$ cat config.mk
export PLATFORM = asap7
export DESIGN_NAME = mem_arbiter
export DESIGN_NICKNAME = d
export VERILOG_FILES = /design/src/rtl/mem_arbiter_pkg.sv /design/src/rtl/mem_arbiter_bus_watchdog.sv /design/src/rtl/mem_arbiter.sv
export SDC_FILE = /design/constraint.sdc
export NUM_CORES = 1
export LEC_CHECK = 0
export BUFFER_PORTS_ARGS = -buffer_cell BUFx2_ASAP7_75t_R
export CAP_MARGIN = 20
export CORE_AREA = 1 1 15.3 15.5
export CORNER = BC
export CTS_CLUSTER_DIAMETER = 5
export CTS_CLUSTER_SIZE = 16
export DETAILED_ROUTE_END_ITERATION = 7
export DIE_AREA = 0 0 16.3 16.5
export GPL_ROUTABILITY_DRIVEN = 0
export GPL_TIMING_DRIVEN = 0
export PLACE_DENSITY_LB_ADDON = 0.2
export SETUP_SLACK_MARGIN = 2.0
export SLEW_MARGIN = 10
export SYNTH_ARGS = -nofsm -noshare
export SYNTH_HDL_FRONTEND = slang
export SYNTH_SLANG_ARGS = --single-unit
$ cat constraint.sdc
# times in ps, capacitances in fF
create_clock -name clk -period 185 [get_ports clk]
set_input_delay 9.25 -clock clk [delete_from_list [all_inputs] [get_ports clk]]
set_output_delay 9.25 -clock clk [all_outputs]
set_load 3 [all_outputs]
$ cat src/rtl/mem_arbiter_pkg.sv
// Shared encodings and default widths for the CPU memory-port arbiter.
package mem_arbiter_pkg;

    localparam int ADDR_W_DEF = 32;
    localparam int DATA_W_DEF = 32;

    localparam logic [1:0] ST_IDLE = 2'd0;
    localparam logic [1:0] ST_BUSY = 2'd1;
    localparam logic [1:0] ST_RESP = 2'd2;

    localparam logic OWN_FETCH = 1'b0;
    localparam logic OWN_DATA  = 1'b1;

endpackage

$ cat src/rtl/mem_arbiter_bus_watchdog.sv
// Counts consecutive enabled cycles and pulses expire_o in the TIMEOUT-th one.
module bus_watchdog
    import mem_arbiter_pkg::*;
#(
    parameter int TIMEOUT = 8
) (
    input  logic clk,
    input  logic reset_n,
    input  logic en_i,
    output logic expire_o
);

    localparam int            CW   = $clog2(TIMEOUT + 1);
    localparam logic [CW-1:0] LAST = CW'(TIMEOUT - 1);

    logic [CW-1:0] cnt_q, cnt_d;

    always_comb cnt_d = en_i ? cnt_q + 1'b1 : '0;

    always_ff @(posedge clk or negedge reset_n) begin
        if (!reset_n) cnt_q <= '0;
        else          cnt_q <= cnt_d;
    end

    assign expire_o = en_i && (cnt_q == LAST);

endmodule

$ cat src/rtl/mem_arbiter.sv
// Two-port (fetch / data) arbiter onto a single memory port with registered
// m_* outputs, one-cycle ack pulses and an optional response watchdog.
module mem_arbiter
    import mem_arbiter_pkg::*;
#(
    parameter int ADDR_W  = ADDR_W_DEF,
    parameter int DATA_W  = DATA_W_DEF,
    parameter int RR_MODE = 0,
    parameter int TIMEOUT = 0
) (
    input  logic                clk,
    input  logic                reset_n,
    input  logic                i_req,
    input  logic [ADDR_W-1:0]   i_addr,
    output logic [DATA_W-1:0]   i_rdata,
    output logic                i_ack,
    output logic                i_err,
    input  logic                d_req,
    input  logic                d_we,
    input  logic [ADDR_W-1:0]   d_addr,
    input  logic [DATA_W-1:0]   d_wdata,
    input  logic [DATA_W/8-1:0] d_wstrb,
    output logic [DATA_W-1:0]   d_rdata,
    output logic                d_ack,
    output logic                d_err,
    output logic                m_req,
    output logic                m_we,
    output logic [ADDR_W-1:0]   m_addr,
    output logic [DATA_W-1:0]   m_wdata,
    output logic [DATA_W/8-1:0] m_wstrb,
    input  logic [DATA_W-1:0]   m_rdata,
    input  logic                m_ready
);

    localparam int SW = DATA_W / 8;

    logic [1:0]        state_q, state_d;
    logic              owner_q, owner_d, last_q, last_d;
    logic              m_req_q, m_req_d, m_we_q, m_we_d;
    logic [ADDR_W-1:0] m_addr_q, m_addr_d;
    logic [DATA_W-1:0] m_wdata_q, m_wdata_d;
    logic [SW-1:0]     m_wstrb_q, m_wstrb_d;
    logic [DATA_W-1:0] i_rdata_q, i_rdata_d, d_rdata_q, d_rdata_d;
    logic              i_ack_q, i_ack_d, i_err_q, i_err_d;
    logic              d_ack_q, d_ack_d, d_err_q, d_err_d;
    logic              wd_expire, pick_data;

    generate
        if (TIMEOUT > 0) begin : g_wd
            bus_watchdog #(.TIMEOUT(TIMEOUT)) u_wd (
                .clk      (clk),
                .reset_n  (reset_n),
                .en_i     (state_q == ST_BUSY),
                .expire_o (wd_expire)
            );
        end else begin : g_no_wd
            assign wd_expire = 1'b0;
        end
    endgenerate

    // Only a contested grant looks at history; a lone requester always wins.
    always_comb begin
        pick_data = d_req;
        if (i_req && d_req && RR_MODE != 0) pick_data = (last_q == OWN_FETCH);
    end

    always_comb begin
        state_d   = state_q;
        owner_d   = owner_q;
        last_d    = last_q;
        m_req_d   = m_req_q;
        m_we_d    = m_we_q;
        m_addr_d  = m_addr_q;
        m_wdata_d = m_wdata_q;
        m_wstrb_d = m_wstrb_q;
        i_rdata_d = i_rdata_q;
        d_rdata_d = d_rdata_q;
        i_ack_d   = 1'b0;
        i_err_d   = 1'b0;
        d_ack_d   = 1'b0;
        d_err_d   = 1'b0;
        case (state_q)
            ST_IDLE: begin
                if (i_req || d_req) begin
                    state_d = ST_BUSY;
                    m_req_d = 1'b1;
                    owner_d = pick_data ? OWN_DATA : OWN_FETCH;
                    last_d  = owner_d;
                    if (pick_data) begin
                        m_we_d    = d_we;
                        m_addr_d  = d_addr;
                        m_wdata_d = d_wdata;
                        m_wstrb_d = d_wstrb;
                    end else begin
                        m_we_d    = 1'b0;
                        m_addr_d  = i_addr;
                        m_wdata_d = '0;
                        m_wstrb_d = '0;
                    end
                end
            end
            ST_BUSY: begin
                // m_ready coinciding with expiry counts as a clean completion.
                if (m_ready || wd_expire) begin
                    state_d = ST_RESP;
                    m_req_d = 1'b0;
                    if (owner_q == OWN_DATA) begin
                        d_ack_d   = 1'b1;
                        d_err_d   = !m_ready;
                        d_rdata_d = m_ready ? m_rdata : '0;
                    end else begin
                        i_ack_d   = 1'b1;
                        i_err_d   = !m_ready;
                        i_rdata_d = m_ready ? m_rdata : '0;
                    end
                end
            end
            ST_RESP: state_d = ST_IDLE;
            default: state_d = ST_IDLE;
        endcase
    end

    always_ff @(posedge clk or negedge reset_n) begin
        if (!reset_n) begin
            state_q   <= ST_IDLE;
            owner_q   <= OWN_FETCH;
            last_q    <= OWN_FETCH;
            m_req_q   <= 1'b0;
            m_we_q    <= 1'b0;
            m_addr_q  <= '0;
            m_wdata_q <= '0;
            m_wstrb_q <= '0;
            i_rdata_q <= '0;
            d_rdata_q <= '0;
            i_ack_q   <= 1'b0;
            i_err_q   <= 1'b0;
            d_ack_q   <= 1'b0;
            d_err_q   <= 1'b0;
        end else begin
            state_q   <= state_d;
            owner_q   <= owner_d;
            last_q    <= last_d;
            m_req_q   <= m_req_d;
            m_we_q    <= m_we_d;
            m_addr_q  <= m_addr_d;
            m_wdata_q <= m_wdata_d;
            m_wstrb_q <= m_wstrb_d;
            i_rdata_q <= i_rdata_d;
            d_rdata_q <= d_rdata_d;
            i_ack_q   <= i_ack_d;
            i_err_q   <= i_err_d;
            d_ack_q   <= d_ack_d;
            d_err_q   <= d_err_d;
        end
    end

    assign m_req   = m_req_q;
    assign m_we    = m_we_q;
    assign m_addr  = m_addr_q;
    assign m_wdata = m_wdata_q;
    assign m_wstrb = m_wstrb_q;
    assign i_rdata = i_rdata_q;
    assign i_ack   = i_ack_q;
    assign i_err   = i_err_q;
    assign d_rdata = d_rdata_q;
    assign d_ack   = d_ack_q;
    assign d_err   = d_err_q;

endmodule

==> results of run 1 <==
==> cells by family after synthesis <==
group                  count (synthesis)  synth area share, %
AND/OR/NAND/NOR                      102                 11.5
other                                  2               0.0926
AO/OA/AOI/OAI                        170                 19.0
flip-flops                           139                 55.8
buffers and inverters                236                 13.7
==> stage by stage <==
| stage | hold WS (ps) | power (mW) | instances | area (um^2) |
|---|---|---|---|---|
| 3_5_place_dp | 25.3 | 5.09 | 1168 | 124 |
| 5_1_grt | -0.314 | 6.97 | 1645 | 163 |
| 4_1_cts | -28.6 | 6.55 | 1442 | 148 |
| 2_1_floorplan | -7.65 | 4.15 | 788 | 101 |
| 6_report | 1.43 | 6.80 | 1645 | 163 |
| 3_3_place_gp | 26.2 | 5.07 | 1166 | 123 |
==> final cells by class <==
| type | count | area, um^2 | share of cell area (%) |
|---|---|---|---|
| timing repair buffer | 719 | 53.0 | 32.5 |
| buffer | 62 | 5.29 | 3.25 |
| clock buffer | 21 | 4.18 | 2.57 |
| tie | 141 | 6.17 | 3.78 |
| sequential | 139 | 52.7 | 32.3 |
| clock inverter | 11 | 2.22 | 1.36 |
| inverter | 174 | 7.63 | 4.68 |
| tap | 106 | 3.09 | 1.90 |
| multi-input combinational | 272 | 28.8 | 17.6 |
==> flip-flops by register name, indices dropped and copies added (netlist names) <==
register and cells:
m_addr 32, m_we 1, i_ack 1, d_ack 1
state_q 2, owner_q 1, m_wstrb 4, m_wdata 32
m_req 1, i_rdata 32, d_rdata 32
==> path summary, 6_finish.rpt <==
check                         endpoint  cells past startpoint  slack, ps
setup / recovery           m_wdata[27]                      5          3
hold reg to reg                  m_req                      1         39
min in group asynchronous   i_rdata[4]                      6          7
hold / removal             d_rdata[16]                      5          1
max in group asynchronous  m_wdata[10]                      5        130
setup reg to reg           m_wdata[27]                      5          3
==> cells in the mapped netlist <==
cell type / instances
AND2x2_ASAP7_75t_R: 1
AND3x1_ASAP7_75t_R: 1
AND5x1_ASAP7_75t_R: 64
AO21x1_ASAP7_75t_R: 65
AO32x1_ASAP7_75t_R: 37
AOI21x1_ASAP7_75t_R: 33
BUFx2_ASAP7_75t_R: 48
BUFx3_ASAP7_75t_R: 4
BUFx4f_ASAP7_75t_R: 1
BUFx6f_ASAP7_75t_R: 9
DFFASRHQNx1_ASAP7_75t_R: 139
INVx1_ASAP7_75t_R: 173
INVx2_ASAP7_75t_R: 1
NAND2x1_ASAP7_75t_R: 33
OA211x2_ASAP7_75t_R: 33
OAI21x1_ASAP7_75t_R: 2
OR3x1_ASAP7_75t_R: 1
OR4x1_ASAP7_75t_R: 1
OR4x2_ASAP7_75t_R: 1
TIEHIx1_ASAP7_75t_R: 1
TIELOx1_ASAP7_75t_R: 1
==> power by group <==
| group | internal, mW | total [mW] | switching, mW |
|---|---|---|---|
| logic | 1.54 | 3.43 | 1.89 |
| clock network | 0.678 | 1.21 | 0.536 |
| registers | 1.89 | 2.16 | 0.266 |
==> metal layers <==
metal / wire (um) / track usage [%]
M2: 956 / 25.4
M3: 1780 / 25.4
M4: 557 / 5.77
M5: 196 / 4.57
M6: 0 / 0
M7: 0 / 0
==> worst register-to-register path, delay by kind of cell, from the launching register on <==
kind	cells	stage delay, ps
buffers and inverters	3	68
flip-flops	1	52
AO/OA/AOI/OAI	1	30
AND/OR/NAND/NOR	1	28
==> repair_timing <==
item | in CTS | in global routing
hold buffers | 242 | 201
endpoints found under the setup margin | 0 | 9
endpoints found under the hold margin | 180 | 128
gates resized for setup | 0 | 1
setup buffers | 0 | 2
==> run summary, run 1 <==
CRITICAL PATH
----------------------------------------------------------------------------------------------------
Largest stage delay, worst path                                                                52 ps
Buffers and inverters on the worst path                                                            3
Arr. time, crit path                                                                          239 ps
Most used cell along the critical path                                                  BUFx2_ASAP7_75t_R
Reg2Reg Launch Point                                                                      state_q[1]
Kind of critical path                                                                   flop to flop
Crit. Startpoint                                                                          state_q[1]
Top delay family on crit path                                                           buffers and inverters
Worst Setup End Kind                                                                            flop
Kind of launch point of the worst setup path                                                    flop
Critical path, cell by cell                                                             AND2x2, BUFx2, BUFx2, AO32x1, BUFx2
Required time worst endpoint                                                                  242 ps
Worst-path fanout max                                                                             10
Slowest cell on the critical path                                                       DFFASRHQNx1_ASAP7_75t_R

ROUTING
----------------------------------------------------------------------------------------------------
Vias per inst                                                                                   6.50
DRT Pass-1 Iters                                                                                   4
Number of DRC violations after detailed-routing iteration 0                                      266
Total Wirelength                                                                             3.49 mm
Routed vias                                                                                    10700
# DRC                                                                                              0
Count of antenna-violating nets left after detailed routing                                        0
Average wire length per cell after detail routing                                            2.12 um

CTS
----------------------------------------------------------------------------------------------------
Cell at the root of the clock tree                                                      BUFx4_ASAP7_75t_R
Worst skew pair latency                                                                        62 ps
Clock sink total                                                                                 139
Maximum count of clock buffers along a single path                                                 2
CTS buffer count                                                                                  17
Clock-pin slew reported for the worst setup and hold paths after clock tree synthesis          12 ps
Clock H-tree levels                                                                                4
CTS tree                                                                                       built

RUN STATUS
----------------------------------------------------------------------------------------------------
Outcome                                                                                 finished clean

SYNTHESIS
----------------------------------------------------------------------------------------------------
Count of distinct cell types in the synthesized netlist                                           21
Dominant cell type by area after synthesis                                              DFFASRHQNx1_ASAP7_75t_R
Yosys top cell area share                                                                      55.8%
#FFs+latches synth                                                                               139
Synth warn                                                                                         1
Synthesized area per cell                                                                 0.146 um^2
Summed instance area of the synthesized netlist                                            94.4 um^2
Number of instances in the synthesized netlist                                                   649
Register area share after synthesis                                                            55.8%
Area contributors post-synth                                                            DFFASRHQNx1_ASAP7_75t_R 56%, INVx1_ASAP7_75t_R 8.0%, AND5x1_ASAP7_75t_R 7.9%, AO21x1_ASAP7_75t_R 6.0%, AO32x1_ASAP7_75t_R 4.6%

STA
----------------------------------------------------------------------------------------------------
Clock skew after layout                                                                      3.42 ps
RSZ-0062 raised after global routing                                                           false
Count of pins over their slew limit                                                                0
Final-layout setup total negative slack                                                         0 ps
Final Hold Fails                                                                                   0
Worst relative slew slack                                                                      54.2%
Slew at the pin with the worst max-slew slack                                                 147 ps
Final setup vio count                                                                              0
Tmin final                                                                                    182 ps
Max Clock Freq                                                                              5.51 GHz
Post-route worst setup slack                                                                 3.44 ps
Tcrit/Tclk final                                                                               98.1%

FINISH
----------------------------------------------------------------------------------------------------
Fill cell instance count of the final layout                                                     842
Final core area utilization                                                                    79.9%
Synth-to-Final Area Change                                                                     72.6%
Post-layout net count                                                                           1664
Diodes inserted                                                                                    0
Highest-count cells in the layout ignoring fill and taps                                761 x BUFx2_ASAP7_75t_R, 173 x INVx1_ASAP7_75t_R, 139 x DFFASRHQNx1_ASAP7_75t_R, 139 x TIEHIx1_ASAP7_75t_R, 65 x AO21x1_ASAP7_75t_R
Most common library cell in the layout ignoring fill and taps                           BUFx2_ASAP7_75t_R
Proportion of layout cells with a drive suffix above 1                                         55.2%

PLACE
----------------------------------------------------------------------------------------------------
Count of input and output buffers                                                                272
Setup slack after placement                                                                  15.8 ps
Final HPWL DP                                                                                1.85 mm

DIE
----------------------------------------------------------------------------------------------------
Placeable core area                                                                         204 um^2
Die height                                                                                   16.5 um
Initial standard-cell utilization of the core                                                  46.3%
Die X-Extent                                                                                 16.3 um
Number of cell rows                                                                               53
Number of primary I/O pins                                                                       276
Floorplan die area                                                                          269 um^2

GLOBAL ROUTING
----------------------------------------------------------------------------------------------------
Total gr overflow                                                                                  0
Pin count of the biggest net entering global routing                                              53
Vias in the first global route                                                                  8736
Wire length of the first global-routing pass                                                 4.27 mm
Total global routing track utilization                                                         12.4%

JOB
----------------------------------------------------------------------------------------------------
Max-cap check violation count                                                                      0

POWER AND IR DROP
----------------------------------------------------------------------------------------------------
Maximum vdd ir drop                                                                         12900 uV
Total leakage power                                                                          77.8 nW
Power density of the placed cells                                                       41700 nW/um^2

WORST HOLD PATH
----------------------------------------------------------------------------------------------------
Beginning of the worst hold path                                                         m_rdata[16]
Worst hold path class                                                                   input pin to flop

Note: power is estimated with default switching activity, not from simulation.
==> run 2: changes to the inputs <==
- SETUP_SLACK_MARGIN: 2.0 -> 30.0
==> run summary, run 2 (synthesis gave the netlist of run 1 again) <==
ROUTING
----------------------------------------------------------------------------------------------------
Routed vias                                                                                    10800
Vias per inst                                                                                   6.55
Average wire length per cell after detail routing                                            2.15 um
Total Wirelength                                                                             3.53 mm
Count of antenna-violating nets left after detailed routing                                        0
DRT Pass-1 Iters                                                                                   6
Number of DRC violations after detailed-routing iteration 0                                      216
# DRC                                                                                              0

CTS
----------------------------------------------------------------------------------------------------
Maximum count of clock buffers along a single path                                                 2
Clock H-tree levels                                                                                4
Clock-pin slew reported for the worst setup and hold paths after clock tree synthesis          12 ps
Worst skew pair latency                                                                        61 ps
Cell at the root of the clock tree                                                      BUFx4_ASAP7_75t_R
CTS buffer count                                                                                  17
CTS tree                                                                                       built
Clock sink total                                                                                 139

GLOBAL ROUTING
----------------------------------------------------------------------------------------------------
Total gr overflow                                                                                  0
Wire length of the first global-routing pass                                                 4.43 mm
Total global routing track utilization                                                         12.8%
Pin count of the biggest net entering global routing                                              57
Vias in the first global route                                                                  8927

CRITICAL PATH
----------------------------------------------------------------------------------------------------
Most used cell along the critical path                                                  OA211x2_ASAP7_75t_R
Buffers and inverters on the worst path                                                            1
Slowest cell on the critical path                                                       DFFASRHQNx1_ASAP7_75t_R
Top delay family on crit path                                                           compound AO/OA/AOI/OAI gates
Register-to-register setup slack                                                               16 ps
Critical path, cell by cell                                                             OA211x2, BUFx6f, OA211x2, AOI21x1
Required time worst endpoint                                                                  230 ps
Worst Setup End Kind                                                                            flop
Reg2Reg Launch Point                                                                      state_q[1]
Arr. time, crit path                                                                          214 ps
Worst-path fanout max                                                                             10
Kind of critical path                                                                   flop to flop
Kind of launch point of the worst setup path                                                    flop
Largest stage delay, worst path                                                                47 ps
R2r endpoint                                                                              m_addr[17]
Number of cells on the worst reg-to-reg path                                                       4

STA
----------------------------------------------------------------------------------------------------
Slew at the pin with the worst max-slew slack                                                92.7 ps
Worst relative slew slack                                                                      71.0%
RSZ-0062 raised after global routing                                                            true
Final Hold Fails                                                                                   0
Clock skew after layout                                                                      3.15 ps
Max Clock Freq                                                                              5.93 GHz
Final setup vio count                                                                              0
Tcrit/Tclk final                                                                               91.2%
Count of pins over their slew limit                                                                0
Tmin final                                                                                    169 ps

FINISH
----------------------------------------------------------------------------------------------------
Highest-count cells in the layout ignoring fill and taps                                738 x BUFx2_ASAP7_75t_R, 172 x INVx1_ASAP7_75t_R, 139 x DFFASRHQNx1_ASAP7_75t_R, 139 x TIEHIx1_ASAP7_75t_R, 65 x AO21x1_ASAP7_75t_R
Most common library cell in the layout ignoring fill and taps                           BUFx2_ASAP7_75t_R
Diodes inserted                                                                                    0
Non-Filler Instances                                                                            1643
Final core area utilization                                                                    79.6%
Proportion of layout cells with a drive suffix above 1                                         55.2%
Synth-to-Final Area Change                                                                     71.9%
Fill cell instance count of the final layout                                                     817
Post-layout net count                                                                           1662

WORST HOLD PATH
----------------------------------------------------------------------------------------------------
Endpoint of the worst hold-timing path                                                   i_rdata[16]
Worst Hold Path Cells                                                                              5
Worst hold path class                                                                   input pin to flop
Beginning of the worst hold path                                                         m_rdata[16]

POWER AND IR DROP
----------------------------------------------------------------------------------------------------
Power density of the placed cells                                                       41000 nW/um^2
Power after layout                                                                           6.66 mW
Total leakage power                                                                          78.7 nW
Maximum vdd ir drop                                                                         13900 uV

DIE
----------------------------------------------------------------------------------------------------
Die X-Extent                                                                                 16.3 um
Number of primary I/O pins                                                                       276
Placeable core area                                                                         204 um^2
Number of cell rows                                                                               53
Floorplan die area                                                                          269 um^2
Die height                                                                                   16.5 um
Initial standard-cell utilization of the core                                                  46.3%

PLACE
----------------------------------------------------------------------------------------------------
Number of placed cells counting well taps                                                       1168
Final HPWL DP                                                                                1.87 mm
Count of input and output buffers                                                                272

RUN STATUS
----------------------------------------------------------------------------------------------------
Outcome                                                                                 finished clean

JOB
----------------------------------------------------------------------------------------------------
Max-cap check violation count                                                                      0

[run 2: cell count changes in the layout (fill, tap and decap cells not counted), moves of 2 or more]
cell | before | now
CKINVDCx5p33_ASAP7_75t_R | 3 | 0
BUFx2_ASAP7_75t_R | 761 | 738
INVx3_ASAP7_75t_R | 0 | 3
INVx5_ASAP7_75t_R | 2 | 4
BUFx6f_ASAP7_75t_R | 9 | 20
BUFx3_ASAP7_75t_R | 8 | 18
BUFx8_ASAP7_75t_R | 2 | 0
BUFx4f_ASAP7_75t_R | 1 | 3
CKINVDCx6p67_ASAP7_75t_R | 2 | 0
[run 2: stage by stage]
step	setup slack [ps]	cell area, um^2	hold WS [ps]	setup TNS (ps)
6_report	16.3	162	1.14	0
5_1_grt	14.9	162	0.218	0
4_1_cts	19.9	148	-27.7	0
3_5_place_dp	13.9	124	20.5	0
3_3_place_gp	-2.75	123	26.2	-49.1
2_1_floorplan	28.3	101	-7.65	0
[run 2: tightest hold or removal path: cells and delay by family]
| kind | cells | cell delay, ps |
|---|---|---|
| buf+inv | 3 | 36 |
| simple gates | 1 | 18 |
| compound gates | 1 | 12 |
[run 2: area by class of cell]
cell class / instances / area (um^2) / share of cell area, %
tie cells: 141 / 6.17 / 3.80
repair buffers: 717 / 53.1 / 32.7
inverters: 174 / 7.64 / 4.71
flip-flops and latches: 139 / 52.7 / 32.5
clock inverters: 12 / 1.06 / 0.656
well taps: 106 / 3.09 / 1.90
plain buffers: 62 / 6.08 / 3.75
clock buffers: 20 / 3.75 / 2.31
multi-input cells: 272 / 28.8 / 17.7
[run 2: worst max-delay path by stage]
| stage | from | depth (start not counted) | end | slack [ps] |
|---|---|---|---|---|
| floorplan | state_q[0] | 5 | i_rdata[0] | 28 |
| finish | state_q[1] | 4 | m_addr[17] | 16 |
| global route | state_q[1] | 4 | m_addr[21] | 15 |
| global placement | reset_n | 1 | m_wdata[21] | -3 |
| detailed placement | state_q[0] | 5 | i_rdata[20] | 14 |
| CTS | state_q[0] | 5 | d_rdata[7] | 20 |
[run 2: metal layers]
metal	global-route usage (%)	vias up	wire length (um)	part of all wire, %
M2	25.6	5558	968	27
M6	0	0	0	0
M4	6.23	215	540	15
M3	27.1	1179	1810	51
M1	-	3804	-	-
M5	4.02	0	209	5.9
M7	0	-	0	0
[run 2: repair_timing]
item | 4_1_cts | 5_1_grt
resized for setup | 33 | 10
hold buffers | 243 | 190
setup buffers | 6 | 0
pin swaps | 2 | 2
setup endpoints to repair | 132 | 132
cloned | 4 | 0
endpoints found under the hold margin | 203 | 98
[run 2: power breakdown]
part           internal (mW)  total [mW]  switching [mW]
combinational           1.51        3.40            1.89
clock                  0.599        1.11           0.508
sequential              1.89        2.15           0.260
==> run 3: changes to the inputs <==
- BUFFER_PORTS_ARGS: -buffer_cell BUFx2_ASAP7_75t_R -> -buffer_cell BUFx4_ASAP7_75t_R
- GPL_ROUTABILITY_DRIVEN: 0 -> unset
- clock period: 185 -> 160 ps (I/O delays scaled with it)
==> run summary, run 3 (synthesis gave the netlist of run 1 again) <==
CRITICAL PATH
----------------------------------------------------------------------------------------------------
Worst-path fanout max                                                                             10
Number of cells on the worst reg-to-reg path                                                       6
Worst Setup End Kind                                                                            flop
Required time worst endpoint                                                                  206 ps
Kind of launch point of the worst setup path                                                    flop
Arr. time, crit path                                                                          220 ps
Kind of critical path                                                                   flop to flop

FINISH
----------------------------------------------------------------------------------------------------
Non-Filler Instances                                                                            1653
Post-layout net count                                                                           1672
Fill cell instance count of the final layout                                                     570
Highest-count cells in the layout ignoring fill and taps                                390 x BUFx2_ASAP7_75t_R, 161 x INVx1_ASAP7_75t_R, 139 x DFFASRHQNx1_ASAP7_75t_R, 139 x TIEHIx1_ASAP7_75t_R, 137 x BUFx4_ASAP7_75t_R
Synth-to-Final Area Change                                                                     95.7%
Final Instance Area                                                                         185 um^2
Seq. cell area                                                                             52.7 um^2
Proportion of layout cells with a drive suffix above 1                                         58.6%
Area used by multi-input combinational logic                                               35.8 um^2
Most common library cell in the layout ignoring fill and taps                           BUFx2_ASAP7_75t_R
Final core area utilization                                                                    90.6%
Diodes inserted                                                                                    0

STA
----------------------------------------------------------------------------------------------------
Worst hold margin                                                                            2.38 ps
Final-layout setup total negative slack                                                      -432 ps
Final Hold Fails                                                                                   0
Slew at the pin with the worst max-slew slack                                                 109 ps
Post-route worst setup slack                                                                -13.2 ps
Tcrit/Tclk final                                                                                108%
Clock skew after layout                                                                      2.23 ps
RSZ-0062 raised after global routing                                                            true
Final setup vio count                                                                             74
Worst relative slew slack                                                                      65.8%
Max Clock Freq                                                                              5.78 GHz
Count of pins over their slew limit                                                                0
Tmin final                                                                                    173 ps

ROUTING
----------------------------------------------------------------------------------------------------
Routed vias                                                                                    11500
DRT Pass-1 Iters                                                                                   4
Count of antenna-violating nets left after detailed routing                                        0
# DRC                                                                                              0
Average wire length per cell after detail routing                                            2.49 um
Vias per inst                                                                                   6.94
Total Wirelength                                                                             4.12 mm
Number of DRC violations after detailed-routing iteration 0                                      259

GLOBAL ROUTING
----------------------------------------------------------------------------------------------------
Wire length of the first global-routing pass                                                 4.62 mm
Vias in the first global route                                                                  9022
Total gr overflow                                                                                  0
Pin count of the biggest net entering global routing                                             140
Total global routing track utilization                                                         13.5%

CTS
----------------------------------------------------------------------------------------------------
Maximum count of clock buffers along a single path                                                 2
CTS tree                                                                                       built
Clock H-tree levels                                                                                4
Cell at the root of the clock tree                                                      BUFx4_ASAP7_75t_R
Worst skew pair latency                                                                        61 ps
Clock sink total                                                                                 139
Clock-pin slew reported for the worst setup and hold paths after clock tree synthesis          13 ps
CTS buffer count                                                                                  17

DIE
----------------------------------------------------------------------------------------------------
Initial standard-cell utilization of the core                                                  46.3%
Number of primary I/O pins                                                                       276
Floorplan die area                                                                          269 um^2
Number of cell rows                                                                               53
Die X-Extent                                                                                 16.3 um
Die height                                                                                   16.5 um
Placeable core area                                                                         204 um^2

PLACE
----------------------------------------------------------------------------------------------------
Count of input and output buffers                                                                272
Number of placed cells counting well taps                                                       1166
GPL Wtd Cong                                                                                   0.581
Placed instance area                                                                        132 um^2
Setup slack after placement                                                                 -7.02 ps
Final HPWL DP                                                                                1.86 mm

RUN STATUS
----------------------------------------------------------------------------------------------------
Failing checks                                                                          setup timing
Outcome                                                                                 finished with violations

POWER AND IR DROP
----------------------------------------------------------------------------------------------------
Maximum vdd ir drop                                                                         15100 uV
Total leakage power                                                                          97.1 nW
Power after layout                                                                           9.31 mW
Power density of the placed cells                                                       50400 nW/um^2

WORST HOLD PATH
----------------------------------------------------------------------------------------------------
Worst Hold Path Cells                                                                              6
Worst hold path class                                                                   input pin to flop

JOB
----------------------------------------------------------------------------------------------------
Max-cap check violation count                                                                      0

## run 3: layout make-up
| class | instances | area share [%] |
|---|---|---|
| clock inverters | 14 | 1.51 |
| well taps | 106 | 1.67 |
| tie cells | 141 | 3.34 |
| repair buffers | 725 | 35.6 |
| multi-input cells | 274 | 19.4 |
| inverters | 174 | 4.26 |
| plain buffers | 62 | 3.74 |
| clock buffers | 18 | 1.95 |
| flip-flops and latches | 139 | 28.5 |
## run 3: worst paths after layout
check                           start         end  slack [ps]
hold / removal             d_addr[12]  m_addr[12]           2
setup reg to reg           state_q[0]  i_rdata[2]         -13
max in group asynchronous     reset_n  m_wdata[4]          74
hold reg to reg             m_addr[9]   m_addr[9]          41
setup / recovery           state_q[0]  i_rdata[2]         -13
min in group asynchronous     reset_n  d_rdata[5]           5
## run 3: worst max-delay path: stages, from the launching register on
cell and delay [ps]:
DFFASRHQNx1_ASAP7_75t_R 49, BUFx3_ASAP7_75t_R 20, INVx4_ASAP7_75t_R 7, BUFx12f_ASAP7_75t_R 15, BUFx6f_ASAP7_75t_R 17, AND5x1_ASAP7_75t_R 30, AO21x1_ASAP7_75t_R 14
## run 3: metal layers
layer	global-route usage, %	up-vias	routed length [um]
M7	0	-	0
M1	-	3829	-
M2	27.3	5992	1100
M6	0	0	0
M4	6.08	256	650
M3	28.6	1396	2140
M5	4.17	0	224
## run 3: report_power, final
group	internal [mW]	total, mW	switching (mW)	leakage, nW
Combinational	2.78	5.46	2.68	76.5
Sequential	2.19	2.49	0.302	15.9
Clock	0.705	1.36	0.659	4.65
## run 3: repair_timing
| item | CTS | global route |
|---|---|---|
| setup endpoints to repair | 275 | 275 |
| gates resized for setup | 78 | 195 |
| endpoints found under the hold margin | 141 | 97 |
| setup buffers | 8 | 67 |
| cloned | 4 | 12 |
| hold buffers | 243 | 119 |
| pin swaps | 34 | 5 |
